[config.mk]
export PLATFORM = asap7
export DESIGN_NAME = id_ex_alu_issue_flat
export DESIGN_NICKNAME = d
export VERILOG_FILES = /design/src/rtl/mips_alu_pkg.sv /design/src/rtl/id_ex_alu_issue_if.sv /design/src/rtl/alu_ctrl_decode.sv /design/src/rtl/id_ex_alu_issue.sv /design/src/flat_wrapper.sv
export SDC_FILE = /design/constraint.sdc
export NUM_CORES = 1
export LEC_CHECK = 0
export ABC_CLOCK_PERIOD_IN_PS = 270
export BUFFER_PORTS_ARGS = -buffer_cell BUFx4_ASAP7_75t_R
export CORE_MARGIN = 2
export CORE_UTILIZATION = 45
export CORNER = TC
export DETAILED_ROUTE_END_ITERATION = 7
export PLACE_DENSITY = 0.76
export SLEW_MARGIN = 20
export SYNTH_ARGS = -nofsm -noshare
export SYNTH_HDL_FRONTEND = slang
export SYNTH_SLANG_ARGS = --single-unit
[constraint.sdc]
# times in ps, capacitances in fF
create_clock -name clk -period 270 [get_ports clk]
set_clock_uncertainty 10 [all_clocks]
set_input_delay 54 -clock clk [delete_from_list [all_inputs] [get_ports clk]]
set_output_delay 54 -clock clk [all_outputs]
set_load 2 [all_outputs]
[src/rtl/mips_alu_pkg.sv]
// Shared MIPS ALU definitions: ALU control codes, opcode/funct constants and
// the forwarding-select encoding used by the ID/EX issue stage and the ALU.
package mips_alu_pkg;

  typedef enum logic [3:0] {
    ALU_ADD     = 4'b0000,
    ALU_SUB     = 4'b0001,
    ALU_AND     = 4'b0010,
    ALU_OR      = 4'b0011,
    ALU_SLL     = 4'b0100,
    ALU_SRL     = 4'b0101,
    ALU_SRA     = 4'b0110,
    ALU_GREATER = 4'b0111,
    ALU_LESSER  = 4'b1000,
    ALU_NOR     = 4'b1001
  } alu_ctrl_t;

  typedef enum logic [1:0] {
    FWD_REGFILE     = 2'b00,
    FWD_EXMEM       = 2'b01,
    FWD_MEMWB       = 2'b10,
    FWD_REGFILE_ALT = 2'b11
  } fwd_sel_t;

  localparam logic [5:0] OP_RTYPE = 6'h00;
  localparam logic [5:0] OP_BEQ   = 6'h04;
  localparam logic [5:0] OP_BNE   = 6'h05;
  localparam logic [5:0] OP_ADDI  = 6'h08;
  localparam logic [5:0] OP_ADDIU = 6'h09;
  localparam logic [5:0] OP_SLTI  = 6'h0A;
  localparam logic [5:0] OP_ANDI  = 6'h0C;
  localparam logic [5:0] OP_ORI   = 6'h0D;
  localparam logic [5:0] OP_LW    = 6'h23;
  localparam logic [5:0] OP_SW    = 6'h2B;

  localparam logic [5:0] F_SLL  = 6'h00;
  localparam logic [5:0] F_SRL  = 6'h02;
  localparam logic [5:0] F_SRA  = 6'h03;
  localparam logic [5:0] F_ADD  = 6'h20;
  localparam logic [5:0] F_ADDU = 6'h21;
  localparam logic [5:0] F_SUB  = 6'h22;
  localparam logic [5:0] F_SUBU = 6'h23;
  localparam logic [5:0] F_AND  = 6'h24;
  localparam logic [5:0] F_OR   = 6'h25;
  localparam logic [5:0] F_NOR  = 6'h27;
  localparam logic [5:0] F_SLT  = 6'h2A;

endpackage

[src/rtl/id_ex_alu_issue_if.sv]
// ID/EX -> ALU interface: the registered issue bundle the ALU consumes.
interface id_ex_alu_issue_if #(
  parameter int unsigned DW = 32,
  parameter int unsigned RW = 5
);
  import mips_alu_pkg::*;

  logic          ex_valid;
  alu_ctrl_t     alu_ctrl;
  logic [DW-1:0] alu_in1;
  logic [DW-1:0] alu_in2;
  logic [4:0]    alu_shamt;
  logic          ovf_en;
  logic          wr_en;
  logic [RW-1:0] wr_idx;
  logic          is_branch;
  logic          illegal;

  modport master (
    output ex_valid, alu_ctrl, alu_in1, alu_in2, alu_shamt,
           ovf_en, wr_en, wr_idx, is_branch, illegal
  );

  modport slave (
    input  ex_valid, alu_ctrl, alu_in1, alu_in2, alu_shamt,
           ovf_en, wr_en, wr_idx, is_branch, illegal
  );
endinterface

[src/rtl/alu_ctrl_decode.sv]
// Combinational opcode/funct decoder producing the ALU control code and the
// operand-routing / writeback qualifiers for one instruction.
module alu_ctrl_decode
  import mips_alu_pkg::*;
(
  input  logic [5:0] opcode,
  input  logic [5:0] funct,
  output alu_ctrl_t  alu_ctrl,
  output logic       ovf_en,
  output logic       wr_en,
  output logic       dst_is_rd,
  output logic       imm_sext,
  output logic       use_imm,
  output logic       is_shift,
  output logic       is_branch,
  output logic       illegal
);

  always_comb begin
    alu_ctrl  = ALU_ADD;
    ovf_en    = 1'b0;
    wr_en     = 1'b0;
    dst_is_rd = 1'b0;
    imm_sext  = 1'b1;
    use_imm   = 1'b0;
    is_shift  = 1'b0;
    is_branch = 1'b0;
    illegal   = 1'b0;
    case (opcode)
      OP_RTYPE: begin
        dst_is_rd = 1'b1;
        wr_en     = 1'b1;
        case (funct)
          F_ADD:  ovf_en = 1'b1;
          F_ADDU: ;
          F_SUB:  begin alu_ctrl = ALU_SUB; ovf_en = 1'b1; end
          F_SUBU: alu_ctrl = ALU_SUB;
          F_AND:  alu_ctrl = ALU_AND;
          F_OR:   alu_ctrl = ALU_OR;
          F_NOR:  alu_ctrl = ALU_NOR;
          F_SLT:  alu_ctrl = ALU_LESSER;
          F_SLL:  begin alu_ctrl = ALU_SLL; is_shift = 1'b1; end
          F_SRL:  begin alu_ctrl = ALU_SRL; is_shift = 1'b1; end
          F_SRA:  begin alu_ctrl = ALU_SRA; is_shift = 1'b1; end
          default: begin
            illegal = 1'b1;
            wr_en   = 1'b0;
          end
        endcase
      end
      OP_ADDI:  begin use_imm = 1'b1; wr_en = 1'b1; ovf_en = 1'b1; end
      OP_ADDIU: begin use_imm = 1'b1; wr_en = 1'b1; end
      OP_SLTI:  begin use_imm = 1'b1; wr_en = 1'b1; alu_ctrl = ALU_LESSER; end
      OP_ANDI:  begin use_imm = 1'b1; wr_en = 1'b1; alu_ctrl = ALU_AND; imm_sext = 1'b0; end
      OP_ORI:   begin use_imm = 1'b1; wr_en = 1'b1; alu_ctrl = ALU_OR;  imm_sext = 1'b0; end
      OP_LW:    begin use_imm = 1'b1; wr_en = 1'b1; end
      OP_SW:    use_imm = 1'b1;
      OP_BEQ,
      OP_BNE:   begin alu_ctrl = ALU_SUB; is_branch = 1'b1; end
      default:  illegal = 1'b1;
    endcase
  end

endmodule

[src/rtl/id_ex_alu_issue.sv]
// Decode/issue stage: forwarding muxes, immediate extension and the ID/EX
// register that drives the ALU inputs.
module id_ex_alu_issue
  import mips_alu_pkg::*;
#(
  parameter int unsigned DW = 32,
  parameter int unsigned RW = 5
) (
  input  logic          clk,
  input  logic          reset,
  input  logic          id_valid,
  input  logic [5:0]    opcode,
  input  logic [5:0]    funct,
  input  logic [4:0]    shamt_in,
  input  logic [RW-1:0] rt_idx,
  input  logic [RW-1:0] rd_idx,
  input  logic [15:0]   imm16,
  input  logic [DW-1:0] rs_data,
  input  logic [DW-1:0] rt_data,
  input  logic [1:0]    fwd_a_sel,
  input  logic [1:0]    fwd_b_sel,
  input  logic [DW-1:0] exmem_res,
  input  logic [DW-1:0] memwb_res,
  input  logic          stall,
  input  logic          flush,
  id_ex_alu_issue_if.master ex
);

  alu_ctrl_t dec_ctrl;
  logic dec_ovf, dec_wr, dec_rd, dec_sext, dec_imm, dec_shift, dec_br, dec_ill;

  alu_ctrl_decode u_decode (
    .opcode    (opcode),
    .funct     (funct),
    .alu_ctrl  (dec_ctrl),
    .ovf_en    (dec_ovf),
    .wr_en     (dec_wr),
    .dst_is_rd (dec_rd),
    .imm_sext  (dec_sext),
    .use_imm   (dec_imm),
    .is_shift  (dec_shift),
    .is_branch (dec_br),
    .illegal   (dec_ill)
  );

  logic [DW-1:0] op_a, op_b, imm_ext;

  always_comb begin
    op_a = rs_data;
    case (fwd_sel_t'(fwd_a_sel))
      FWD_EXMEM: op_a = exmem_res;
      FWD_MEMWB: op_a = memwb_res;
      default:   ;
    endcase
    op_b = rt_data;
    case (fwd_sel_t'(fwd_b_sel))
      FWD_EXMEM: op_b = exmem_res;
      FWD_MEMWB: op_b = memwb_res;
      default:   ;
    endcase
    imm_ext = dec_sext ? {{(DW-16){imm16[15]}}, imm16} : {{(DW-16){1'b0}}, imm16};
  end

  // Next-state of the ID/EX slot; a flush or an empty ID slot loads a bubble.
  logic          bubble, load_en;
  logic          n_valid, n_ovf, n_wr, n_br, n_ill;
  alu_ctrl_t     n_ctrl;
  logic [DW-1:0] n_in1, n_in2;
  logic [4:0]    n_shamt;
  logic [RW-1:0] n_widx;

  always_comb begin
    bubble  = flush | ~id_valid;
    load_en = flush | ~stall;
    n_valid = 1'b0;
    n_ctrl  = ALU_ADD;
    n_in1   = '0;
    n_in2   = '0;
    n_shamt = '0;
    n_ovf   = 1'b0;
    n_wr    = 1'b0;
    n_widx  = '0;
    n_br    = 1'b0;
    n_ill   = 1'b0;
    if (!bubble) begin
      n_valid = 1'b1;
      n_ctrl  = dec_ctrl;
      n_in1   = dec_shift ? op_b : op_a;
      n_in2   = dec_imm ? imm_ext : op_b;
      n_shamt = dec_shift ? shamt_in : '0;
      n_ovf   = dec_ovf;
      n_wr    = dec_wr;
      n_widx  = dec_rd ? rd_idx : rt_idx;
      n_br    = dec_br;
      n_ill   = dec_ill;
    end
  end

  always_ff @(posedge clk or posedge reset) begin
    if (reset) begin
      ex.ex_valid  <= 1'b0;
      ex.alu_ctrl  <= ALU_ADD;
      ex.alu_in1   <= '0;
      ex.alu_in2   <= '0;
      ex.alu_shamt <= '0;
      ex.ovf_en    <= 1'b0;
      ex.wr_en     <= 1'b0;
      ex.wr_idx    <= '0;
      ex.is_branch <= 1'b0;
      ex.illegal   <= 1'b0;
    end else if (load_en) begin
      ex.ex_valid  <= n_valid;
      ex.alu_ctrl  <= n_ctrl;
      ex.alu_in1   <= n_in1;
      ex.alu_in2   <= n_in2;
      ex.alu_shamt <= n_shamt;
      ex.ovf_en    <= n_ovf;
      ex.wr_en     <= n_wr;
      ex.wr_idx    <= n_widx;
      ex.is_branch <= n_br;
      ex.illegal   <= n_ill;
    end
  end

endmodule
[src/flat_wrapper.sv]
// flat-port wrapper written by rule: the top's interface ports become plain ports
module id_ex_alu_issue_flat import mips_alu_pkg::*;
#(
  parameter int unsigned DW = 32,
  parameter int unsigned RW = 5
)
  (clk, reset, id_valid, opcode, funct, shamt_in, rt_idx, rd_idx, imm16, rs_data, rt_data, fwd_a_sel, fwd_b_sel, exmem_res, memwb_res, stall, flush, ex_ex_valid, ex_alu_ctrl, ex_alu_in1, ex_alu_in2, ex_alu_shamt, ex_ovf_en, ex_wr_en, ex_wr_idx, ex_is_branch, ex_illegal);
  id_ex_alu_issue_if #(.DW(DW), .RW(RW)) ex_i ();
  input  logic clk;
  input  logic reset;
  input  logic id_valid;
  input  logic [5:0] opcode;
  input  logic [5:0] funct;
  input  logic [4:0] shamt_in;
  input  logic [RW-1:0] rt_idx;
  input  logic [RW-1:0] rd_idx;
  input  logic [15:0] imm16;
  input  logic [DW-1:0] rs_data;
  input  logic [DW-1:0] rt_data;
  input  logic [1:0] fwd_a_sel;
  input  logic [1:0] fwd_b_sel;
  input  logic [DW-1:0] exmem_res;
  input  logic [DW-1:0] memwb_res;
  input  logic stall;
  input  logic flush;
  output wire logic [$bits(ex_i.ex_valid)-1:0] ex_ex_valid;
  output wire logic [$bits(ex_i.alu_ctrl)-1:0] ex_alu_ctrl;
  output wire logic [$bits(ex_i.alu_in1)-1:0] ex_alu_in1;
  output wire logic [$bits(ex_i.alu_in2)-1:0] ex_alu_in2;
  output wire logic [$bits(ex_i.alu_shamt)-1:0] ex_alu_shamt;
  output wire logic [$bits(ex_i.ovf_en)-1:0] ex_ovf_en;
  output wire logic [$bits(ex_i.wr_en)-1:0] ex_wr_en;
  output wire logic [$bits(ex_i.wr_idx)-1:0] ex_wr_idx;
  output wire logic [$bits(ex_i.is_branch)-1:0] ex_is_branch;
  output wire logic [$bits(ex_i.illegal)-1:0] ex_illegal;
  assign ex_ex_valid = ex_i.ex_valid;
  assign ex_alu_ctrl = ex_i.alu_ctrl;
  assign ex_alu_in1 = ex_i.alu_in1;
  assign ex_alu_in2 = ex_i.alu_in2;
  assign ex_alu_shamt = ex_i.alu_shamt;
  assign ex_ovf_en = ex_i.ovf_en;
  assign ex_wr_en = ex_i.wr_en;
  assign ex_wr_idx = ex_i.wr_idx;
  assign ex_is_branch = ex_i.is_branch;
  assign ex_illegal = ex_i.illegal;
  id_ex_alu_issue #(.DW(DW), .RW(RW)) u_core (.clk(clk), .reset(reset), .id_valid(id_valid), .opcode(opcode), .funct(funct), .shamt_in(shamt_in), .rt_idx(rt_idx), .rd_idx(rd_idx), .imm16(imm16), .rs_data(rs_data), .rt_data(rt_data), .fwd_a_sel(fwd_a_sel), .fwd_b_sel(fwd_b_sel), .exmem_res(exmem_res), .memwb_res(memwb_res), .stall(stall), .flush(flush), .ex(ex_i));
endmodule
==> results.tsv, run 1 <==
stage	metric	value	unit
global_route	grt_usage	10.5	%
sta	fin_worst_hold_slack	8.12	ps
cells_and_area	final.fill_count	1174	
power	p_leak	107	nW
yosys	syn_inst	822	
detailed_routing	violation_count_after_the_first_detailed_routing_iteration	250	
cells_and_area	post_route_cells_drive_above_1_share	34.8	%
worst_setup_path	crit_family	flip-flops	
global_route	grt.overflow.total	0	
clock_network	post-cts-setup-buffers	0	
yosys	synthDominantCellAreaShare	32.2	%
detailed_routing	post-route-drc-count	0	
worst_setup_path	worst_path_buf_inv	2	
worst_setup_path	path_max_fanout	2	
global_route	grt_pass1_vias	8215	
die	std_cell_rows	54	
yosys	number_of_synthesized_register_bits	83	
worst_setup_path	cp.required	206	ps
die	fp.dieW	18.7	µm
clock_network	post_cts_hold_buffer_count	6	
sta	maxClockFrequency	4.13	GHz
clock_network	clkTransAtPathRegs	31	ps
cells_and_area	layout.cells.most_common	BUFx4	
detailed_routing	vias_per_instance	7.16	
global_route	largest_net_degree_at_the_start_of_global_routing	58	
sta	post-route-min-period	242	ps
cells_and_area	flow.area_growth_from_synthesis	37.0	%
sta	final_clock_period_utilization_by_the_worst_path	89.6	%
yosys	synthDistinctLibCells	36	
power	pwr_density_cell	6280	nW/µm²
sta	timing_max_transition_violations_final	0	
run	max_cap_viol_count	0	
detailed_routing	detail-route-antenna-nets	0	
sta	worst_pin_slew	119	ps
cells_and_area	layout.cells.most_common_list	BUFx4 (271), INVx1 (198), NOR2x1 (84)	
yosys	syn-mean-instance-area	0.119	µm²
sta	setup_repair_after_global_routing_missed_its_margin	false	
yosys	post_synth_instance_area	97.8	µm²
worst_setup_path	timing.critical_path.arrival	178	ps
clock_network	cts_max_path_buffers	2	
worst_setup_path	timing.critical_path.depth	2	
sta	final_hold_viol_count	0	
yosys	ys.warnings.count	1	
placement	port-buffer-count	262	
worst_setup_path	worstSetupStartpointType	register	
die	die_area	351	µm²
clock_network	h_tree_levels	3	
clock_network	cts_made_buffers	9	
power	ir_drop	3.52	mV
clock_network	cts_tree	built	
placement	place.gp.congestion	0.550	
die	start_util	45.7	%
clock_network	cts_repair_resize_count	0	
worst_setup_path	worst_setup_end_kind	output pin	
run_status	result_of_the_run	finished clean	
die	die_h	18.7	µm
global_route	grt_pass1_wl	4590	µm
placement	placed_area	132	µm²
yosys	synthArstFlopShare	100	%
clock_network	clkLatencyLatePin	66	ps
die	core-area	214	µm²
detailed_routing	drt-wirelength-per-cell	2.45	µm
placement	dp_hpwl	2480	µm
min_path	min_path_type	input port to register	
sta	timing.final.setup_violations	0	
die	ioPinCount	263	
yosys	yosys.area.top_type	DFFASRHQNx1	
clock_network	tritoncts_num_sinks	83	
worst_setup_path	worstSetupPathType	register to output pin	
cells_and_area	nets_finish	1345	
worst_setup_path	slowest_delay	70	ps
cells_and_area	postLayoutCellArea	134	µm²
clock_network	cts_root_buffer	BUFx4	
worst_setup_path	ordered_cell_list_for_the_critical_path	INVx1 > BUFx4	
yosys	synth.top_cells.by_area	DFFASRHQNx1 (32%), AO221x1 (12%), INVx1 (8.9%)	
cells_and_area	antenna_cells_inserted	0	
sta	relative_slew_margins	62.7	%
yosys	synthFlopType	DFFASRHQNx1	
yosys	synth.yosys.seq_area_share	32.2	%
worst_setup_path	reg2regPathDepth	3	
min_path	min_path_cells	3	
detailed_routing	drt_first_pass_iters	4	
worst_setup_path	crit_slowest_cell	DFFASRHQNx1	
detailed_routing	num_vias	9150	
detailed_routing	routed_wl	3130	µm
==> metrics by stage <==
step	instances	setup slack, ps	utilization (%)	setup TNS, ps	power (mW)
after floorplan	904	-0.998	-	-9.97	0.460
after global placement	1256	-16.4	61.4	-665	0.604
after detailed placement	1256	-16.9	61.4	-795	0.607
after CTS	1278	25.6	62.6	0	0.846
after global routing	1278	19.7	62.6	0	0.872
final	1278	28.1	62.6	0	0.842
==> report_power, final <==
group          internal [mW]  switching, mW  total (mW)  leakage, nW
Combinational          0.181          0.175       0.356         92.9
Clock                 0.0909          0.151       0.242         2.24
Sequential             0.239        0.00478       0.244         12.2
==> registers in the layout, indices dropped and copies added (netlist names) <==
register and cells:
u_core.ex.alu_ctrl 4, u_core.ex.alu_in1 32, u_core.ex.alu_in2 32, u_core.ex.alu_shamt 5
u_core.ex.ex_valid 1, u_core.ex.illegal 1, u_core.ex.is_branch 1, u_core.ex.ovf_en 1
u_core.ex.wr_en 1, u_core.ex.wr_idx 5
==> cells in the mapped netlist, types with 3 or more instances <==
| cell type | count |
|---|---|
| OA21x2 | 3 |
| AND3x1 | 34 |
| INVx1 | 200 |
| AND2x2 | 10 |
| OAI21x1 | 34 |
| AO221x1 | 79 |
| BUFx3 | 3 |
| OR3x1 | 13 |
| BUFx6f | 11 |
| NOR3x1 | 16 |
| BUFx2 | 57 |
| AO32x1 | 48 |
| NOR2x1 | 84 |
| OA211x2 | 35 |
| NAND2x1 | 35 |
| AO21x1 | 45 |
| OR2x2 | 3 |
| OR3x2 | 10 |
| DFFASRHQNx1 | 83 |
==> path summary, 6_finish.rpt <==
path	from	to	slack, ps
max	u_core.ex.is_branch	ex_is_branch	28
max reg2reg	u_core.ex.alu_in2[27]	u_core.ex.alu_in2[27]	126
min reg2reg	u_core.ex.is_branch	u_core.ex.is_branch	46
max in group asynchronous	reset	u_core.ex.alu_in2[2]	148
min	flush	u_core.ex.alu_in2[0]	8
min in group asynchronous	reset	u_core.ex.alu_in1[29]	13
==> tightest hold or removal path, cell delays in order <==
cell and delay (ps):
BUFx4 21, OR3x1 18, NAND3x1 9
==> per-layer routing <==
metal / up-vias / wire (µm) / track usage [%]
M1: 3438 / - / -
M2: 4792 / 1080 / 22.7
M3: 755 / 1330 / 19.0
M4: 165 / 453 / 4.32
M5: 0 / 270 / 5.60
M6: 0 / 0 / 0
M7: - / 0 / 0
==> area by class of cell <==
class	count	area, µm²	share of cell area (%)
Tap cell	108	3.15	2.35
Sequential cell	83	31.5	23.5
Timing Repair Buffer	321	33.4	25.0
Multi-Input combinational cell	467	51.5	38.5
Inverter	200	8.79	6.56
Tie cell	83	3.63	2.71
Clock inverter	6	0.875	0.653
Clock buffer	10	1.12	0.838
==> logic make-up (layout without fill, tap and decap cells) <==
kind of cell | count (synthesis) | after routing | synth area share (%)
compound gates | 250 | 250 | 31.1
buf+inv | 271 | 537 | 15.1
simple gates | 216 | 216 | 21.4
other cells | 1 | 83 | 0.0447
xor+xnor | 1 | 1 | 0.164
flops | 83 | 83 | 32.2
Note: power is estimated with default switching activity, not from simulation.
==> run 2: changes to the inputs <==
--- a/config.mk
+++ b/config.mk
@@ -5,13 +5,12 @@
 export SDC_FILE = /design/constraint.sdc
 export NUM_CORES = 1
 export LEC_CHECK = 0
-export ABC_CLOCK_PERIOD_IN_PS = 270
 export BUFFER_PORTS_ARGS = -buffer_cell BUFx4_ASAP7_75t_R
 export CORE_MARGIN = 2
-export CORE_UTILIZATION = 45
+export CORE_UTILIZATION = 48
 export CORNER = TC
 export DETAILED_ROUTE_END_ITERATION = 7
-export PLACE_DENSITY = 0.76
+export PLACE_DENSITY = 0.8
 export SLEW_MARGIN = 20
 export SYNTH_ARGS = -nofsm -noshare
 export SYNTH_HDL_FRONTEND = slang
==> results.tsv, run 2 (same netlist as run 1, synthesis figures left out) <==
stage	metric	value	unit	change
global_route	grt.overflow.total	0		unchanged
clock_network	cts_repair_resize_count	0		unchanged
worst_setup_path	r2r_start	u_core.ex.alu_in2[25]		
sta	worst_pin_slew	225	ps	+105 ps
placement	place.gp.congestion	0.594		+8.0%
detailed_routing	violation_count_after_the_first_detailed_routing_iteration	304		+22%
die	core-area	199	µm²	-6.9%
placement	placed_area	132	µm²	+0.31%
sta	fin_worst_hold_slack	2.01	ps	-6.11 ps
placement	dp_hpwl	2450	µm	-0.98%
run	max_cap_viol_count	0		unchanged
detailed_routing	drt-wirelength-per-cell	2.46	µm	+0.37%
worst_setup_path	timing.critical_path.arrival	176	ps	about the same
detailed_routing	num_vias	9378		+2.5%
global_route	largest_net_degree_at_the_start_of_global_routing	84		+45%
cells_and_area	post_route_cells_drive_above_1_share	35.0	%	+0.17 points
detailed_routing	drt_first_pass_iters	4		unchanged
clock_network	cts_made_buffers	9		unchanged
sta	final_clock_period_utilization_by_the_worst_path	89.0	%	-0.53 points
cells_and_area	flow.area_growth_from_synthesis	37.2	%	
power	pwr_density_cell	6340	nW/µm²	+0.88%
detailed_routing	routed_wl	3140	µm	+0.29%
sta	post-route-min-period	240	ps	-1.43 ps
clock_network	cts_max_path_buffers	2		unchanged
run_status	result_of_the_run	finished clean		
cells_and_area	layout.cells.most_common_list	BUFx4 (271), INVx1 (198), NOR2x1 (84)		
detailed_routing	detail-route-antenna-nets	0		unchanged
sta	maxClockFrequency	4.16	GHz	+0.60%
die	fp.dieW	18.3	µm	-2.5%
worst_setup_path	critical_path.startpoint	u_core.ex.is_branch		
clock_network	cts_tree	built		
clock_network	clkTransAtPathRegs	29	ps	-2 ps
worst_setup_path	worst_setup_end_kind	output pin		
sta	final_hold_viol_count	0		unchanged
clock_network	clkLatencyLatePin	65	ps	about the same
cells_and_area	nets_finish	1348		+0.22%
die	die_area	334	µm²	-4.9%
sta	timing.final.setup_violations	0		unchanged
detailed_routing	vias_per_instance	7.34		+2.6%
cells_and_area	layout.cells.most_common	BUFx4		
global_route	grt_pass1_wl	4680	µm	+2.0%
clock_network	h_tree_levels	3		unchanged
power	p_leak	108	nW	+1.0%
worst_setup_path	cp.required	206	ps	about the same
worst_setup_path	worstSetupStartpointType	register		
min_path	min_path_type	input port to asynchronous set/reset pin		
worst_setup_path	worstSetupPathType	register to output pin		
global_route	grt_pass1_vias	8289		+0.90%
die	start_util	49.0	%	+3.4 points
detailed_routing	post-route-drc-count	0		unchanged
die	die_h	18.3	µm	-2.5%
sta	relative_slew_margins	29.7	%	-33 points
die	std_cell_rows	52		-3.7%
cells_and_area	layout_top_registers	u_core.ex.alu_in1: 32 flops, u_core.ex.alu_in2: 32 flops		
worst_setup_path	path_max_fanout	2		unchanged
placement	port-buffer-count	262		unchanged
clock_network	cts_root_buffer	BUFx4		
sta	timing_max_transition_violations_final	0		unchanged
power	ir_drop	2.88	mV	-18%
cells_and_area	antenna_cells_inserted	0		unchanged
die	ioPinCount	263		unchanged
clock_network	tritoncts_num_sinks	83		unchanged
sta	setup_repair_after_global_routing_missed_its_margin	false		
cells_and_area	postLayoutCellArea	134	µm²	+0.15%
global_route	grt_usage	10.9	%	+0.48 points
-- run 2: repair_timing --
item | CTS | global route
endpoints found under the setup margin | 0 | 0
setup buffers | 0 | 0
hold buffers | 0 | 5
hold endpoints to repair | 0 | 5
-- run 2: final timing paths --
kind	to	slack, ps	cells past startpoint
min in group clk	u_core.ex.alu_in2[0]	9	3
max reg2reg	u_core.ex.alu_in2[25]	127	3
max in group asynchronous	u_core.ex.ovf_en	170	3
min	u_core.ex.alu_in1[28]	2	3
min reg2reg	u_core.ex.is_branch	48	1
max	ex_is_branch	30	2
-- run 2: layer usage --
layer  vias to the layer above  global-route usage (%)  wire length [µm]
M1                        3444                       -                 -
M3                         851                    20.3              1380
M5                           0                    5.56               251
M4                         182                    5.73               500
M6                           0                       0                 0
M7                           -                       0                 0
M2                        4901                    22.5              1010
-- run 2: worst max-delay path, cell delays in order, from the launching register on --
cell and delay (ps):
DFFASRHQNx1 70, INVx1 13, BUFx4 26
-- run 2: final cells by class --
cell class                      count  area [µm²]
Clock buffer                       12        1.50
Clock inverter                      4       0.365
Fill cell                        1103        65.2
Inverter                          200        8.79
Multi-Input combinational cell    467        51.5
Sequential cell                    83        31.5
Tap cell                          104        3.03
Tie cell                           83        3.63
Timing Repair Buffer              324        33.9
-- run 2: where the power goes --
part	total, mW	switching, mW	leakage, nW	internal (mW)
Clock	0.249	0.138	2.36	0.111
Sequential	0.244	0.00468	12.2	0.239
Combinational	0.358	0.176	93.8	0.181
-- run 2: metrics by stage --
step                      TNS, ps  setup slack [ps]  util, %  power, mW  std cells
after CTS                       0              27.5     67.1      0.851       1272
after detailed placement     -678             -17.8     66.2      0.608       1256
final                           0              29.6     67.3      0.851       1277
after global placement       -618             -14.5     66.2      0.605       1256
after floorplan             -9.97            -0.998        -      0.460        904
after global routing            0              22.4     67.3      0.879       1277
==> run 3: changes to the inputs <==
--- a/config.mk
+++ b/config.mk
@@ -10,7 +10,7 @@
 export CORE_UTILIZATION = 48
 export CORNER = TC
 export DETAILED_ROUTE_END_ITERATION = 7
-export PLACE_DENSITY = 0.8
+export PLACE_DENSITY = 0.87
 export SLEW_MARGIN = 20
 export SYNTH_ARGS = -nofsm -noshare
 export SYNTH_HDL_FRONTEND = slang
==> results.tsv, run 3 (same netlist as run 1, synthesis figures left out) <==
stage	metric	value	unit	change
detailed_routing	vias_per_instance	7.34		about the same
worst_setup_path	reg2regPathDepth	3		unchanged
clock_network	h_tree_levels	3		unchanged
die	ioPinCount	263		unchanged
power	seq_power_share	29.5	%	+0.8 points
die	std_cell_rows	52		unchanged
power	ir_drop	2.83	mV	-2.0%
global_route	grt_pass1_wl	4740	µm	+1.3%
die	die_h	18.3	µm	unchanged
min_path	worst_hold_launch	flush		
worst_setup_path	r2r_start	u_core.ex.alu_in2[23]		
clock_network	cts_max_path_buffers	2		unchanged
detailed_routing	detail-route-antenna-nets	0		unchanged
sta	maxClockFrequency	4.17	GHz	+0.20%
power	power.net_switching	321	µW	+0.59%
cells_and_area	flow.area_growth_from_synthesis	36.7	%	
die	die_area	334	µm²	unchanged
power	power_frac_clock	27.0	%	-2.3 points
clock_network	cts_root_buffer	BUFx4		
placement	place.gp.congestion	0.602		+1.2%
worst_setup_path	cp.required	206	ps	about the same
worst_setup_path	r2r_slack	124	ps	-3 ps
cells_and_area	finish.cell_count_without_fillers	1273		-0.31%
cells_and_area	post-route-util	67.0	%	-0.28 points
sta	timing.final.setup_violations	0		unchanged
worst_setup_path	timing.critical_path.arrival	176	ps	about the same
die	core-area	199	µm²	unchanged
detailed_routing	violation_count_after_the_first_detailed_routing_iteration	282		-7.2%
global_route	grt_pass1_vias	8350		+0.74%
cells_and_area	layout_top_registers	u_core.ex.alu_in1: 32 flops, u_core.ex.alu_in2: 32 flops		
worst_setup_path	worst_setup_end_kind	output pin		
worst_setup_path	r2r-end	u_core.ex.alu_in2[23]		
clock_network	post-cts-setup-buffers	0		unchanged
cells_and_area	layout.cells.most_common_list	BUFx4 (271), INVx1 (198), NOR2x1 (84)		
power	internal-power	505	µW	-5.0%
sta	final_hold_viol_count	0		unchanged
clock_network	clkLatencyLatePin	65	ps	about the same
placement	placed_cells	1251		-0.40%
detailed_routing	post-route-drc-count	0		unchanged
die	start_util	49.0	%	unchanged
placement	dp_hpwl	2540	µm	+3.7%
run	max_cap_viol_count	0		unchanged
min_path	min_path_type	input port to register		
power	power.switching_fraction	38.8	%	+1.3 points
power	totalPowerFinal	826	µW	-2.9%
sta	timing_max_transition_violations_final	0		unchanged
placement	place_ws	-18.8	ps	-0.945 ps
sta	fin_worst_hold_slack	9.59	ps	+7.58 ps
cells_and_area	nets_finish	1344		-0.30%
sta	final_clock_period_utilization_by_the_worst_path	88.9	%	-0.18 points
sta	worst_pin_slew	106	ps	-118 ps
clock_network	cts_tree	built		
placement	port-buffer-count	262		unchanged
detailed_routing	drt-wirelength-per-cell	2.51	µm	+1.9%
global_route	grt.overflow.total	0		unchanged
global_route	grt_usage	11.1	%	+0.16 points
detailed_routing	drt_first_pass_iters	4		unchanged
worst_setup_path	worstSetupStartpointType	register		
cells_and_area	layout.cells.most_common	BUFx4		
sta	post-route-min-period	240	ps	-0.477 ps
power	p_leak	108	nW	-0.66%
min_path	worstHoldEndpoint	u_core.ex.alu_in2[0]		
sta	setup_repair_after_global_routing_missed_its_margin	false		
sta	post-route-worst-setup-slack	30.1	ps	+0.477 ps
min_path	min_path_cells	3		
cells_and_area	final.fill_count	1034		-6.3%
detailed_routing	num_vias	9349		-0.31%
global_route	largest_net_degree_at_the_start_of_global_routing	58		-31%
run_status	result_of_the_run	finished clean		
power	pwr_density_cell	6180	nW/µm²	-2.5%
detailed_routing	routed_wl	3190	µm	+1.6%
cells_and_area	postLayoutCellArea	134	µm²	-0.41%
sta	relative_slew_margins	66.7	%	+37 points
cells_and_area	antenna_cells_inserted	0		unchanged
cells_and_area	post_route_cells_drive_above_1_share	34.7	%	-0.22 points
placement	placed_area	132	µm²	-0.29%
sta	tns	0	ps	unchanged
worst_setup_path	worstSetupPathType	register to output pin		
clock_network	tritoncts_num_sinks	83		unchanged
die	fp.dieW	18.3	µm	unchanged
clock_network	clkTransAtPathRegs	29	ps	about the same
power	combPwrFrac	43.4	%	+1.3 points
clock_network	cts_made_buffers	9		unchanged
worst_setup_path	path_max_fanout	2		unchanged
-- run 3: cell types whose count changed in the layout (fill, tap and decap cells not counted) --
cell	delta
INVx4	+1
BUFx2	+2
BUFx6f	+1
BUFx10	-2
BUFx3	-6
-- run 3: final cells by class --
cell class                      count  area [µm²]  share of cell area (%)
Tap cell                          104        3.03                    2.27
Multi-Input combinational cell    467        51.5                    38.6
Clock inverter                      5       0.452                   0.338
Sequential cell                    83        31.5                    23.5
Clock buffer                       11        1.17                   0.873
Tie cell                           83        3.63                    2.72
Timing Repair Buffer              320        33.6                    25.1
Inverter                          200        8.79                    6.58
-- run 3: metal layers --
metal | track usage [%] | vias up | wire length, µm
M1 | - | 3436 | -
M2 | 23.0 | 4847 | 978
M3 | 20.6 | 886 | 1420
M4 | 5.29 | 178 | 519
M5 | 6.05 | 2 | 274
M6 | 0 | 0 | 0
M7 | 0 | - | 0
-- run 3: worst max-delay path by stage --
stage / start / endpoint / slack [ps] / cells past startpoint
2_1_floorplan: opcode[5] / u_core.ex.alu_in2[24] / -1 / 8
3_3_place_gp: opcode[2] / u_core.ex.alu_in2[20] / -15 / 7
3_5_place_dp: fwd_b_sel[0] / u_core.ex.alu_in2[0] / -19 / 7
4_1_cts: u_core.ex.is_branch / ex_is_branch / 28 / 2
5_1_grt: u_core.ex.is_branch / ex_is_branch / 22 / 2
6_report: u_core.ex.is_branch / ex_is_branch / 30 / 2
-- run 3: critical path, cell delays in order (launching register included) --
cell and delay (ps):
DFFASRHQNx1 70, INVx1 13, BUFx4 26
-- run 3: power groups by stage --
stage                     registers, mW  clock network (mW)  logic [mW]
after floorplan                   0.251                   0       0.209
after global placement            0.251                   0       0.352
after detailed placement          0.252                   0       0.356
after CTS                         0.244               0.226       0.357
after global routing              0.245               0.237       0.373
final                             0.244               0.223       0.359
-- run 3: repair_timing --
action | CTS | global route
gates resized for setup | 0 | 0
hold endpoints to repair | 8 | 5
hold buffers | 1 | 5
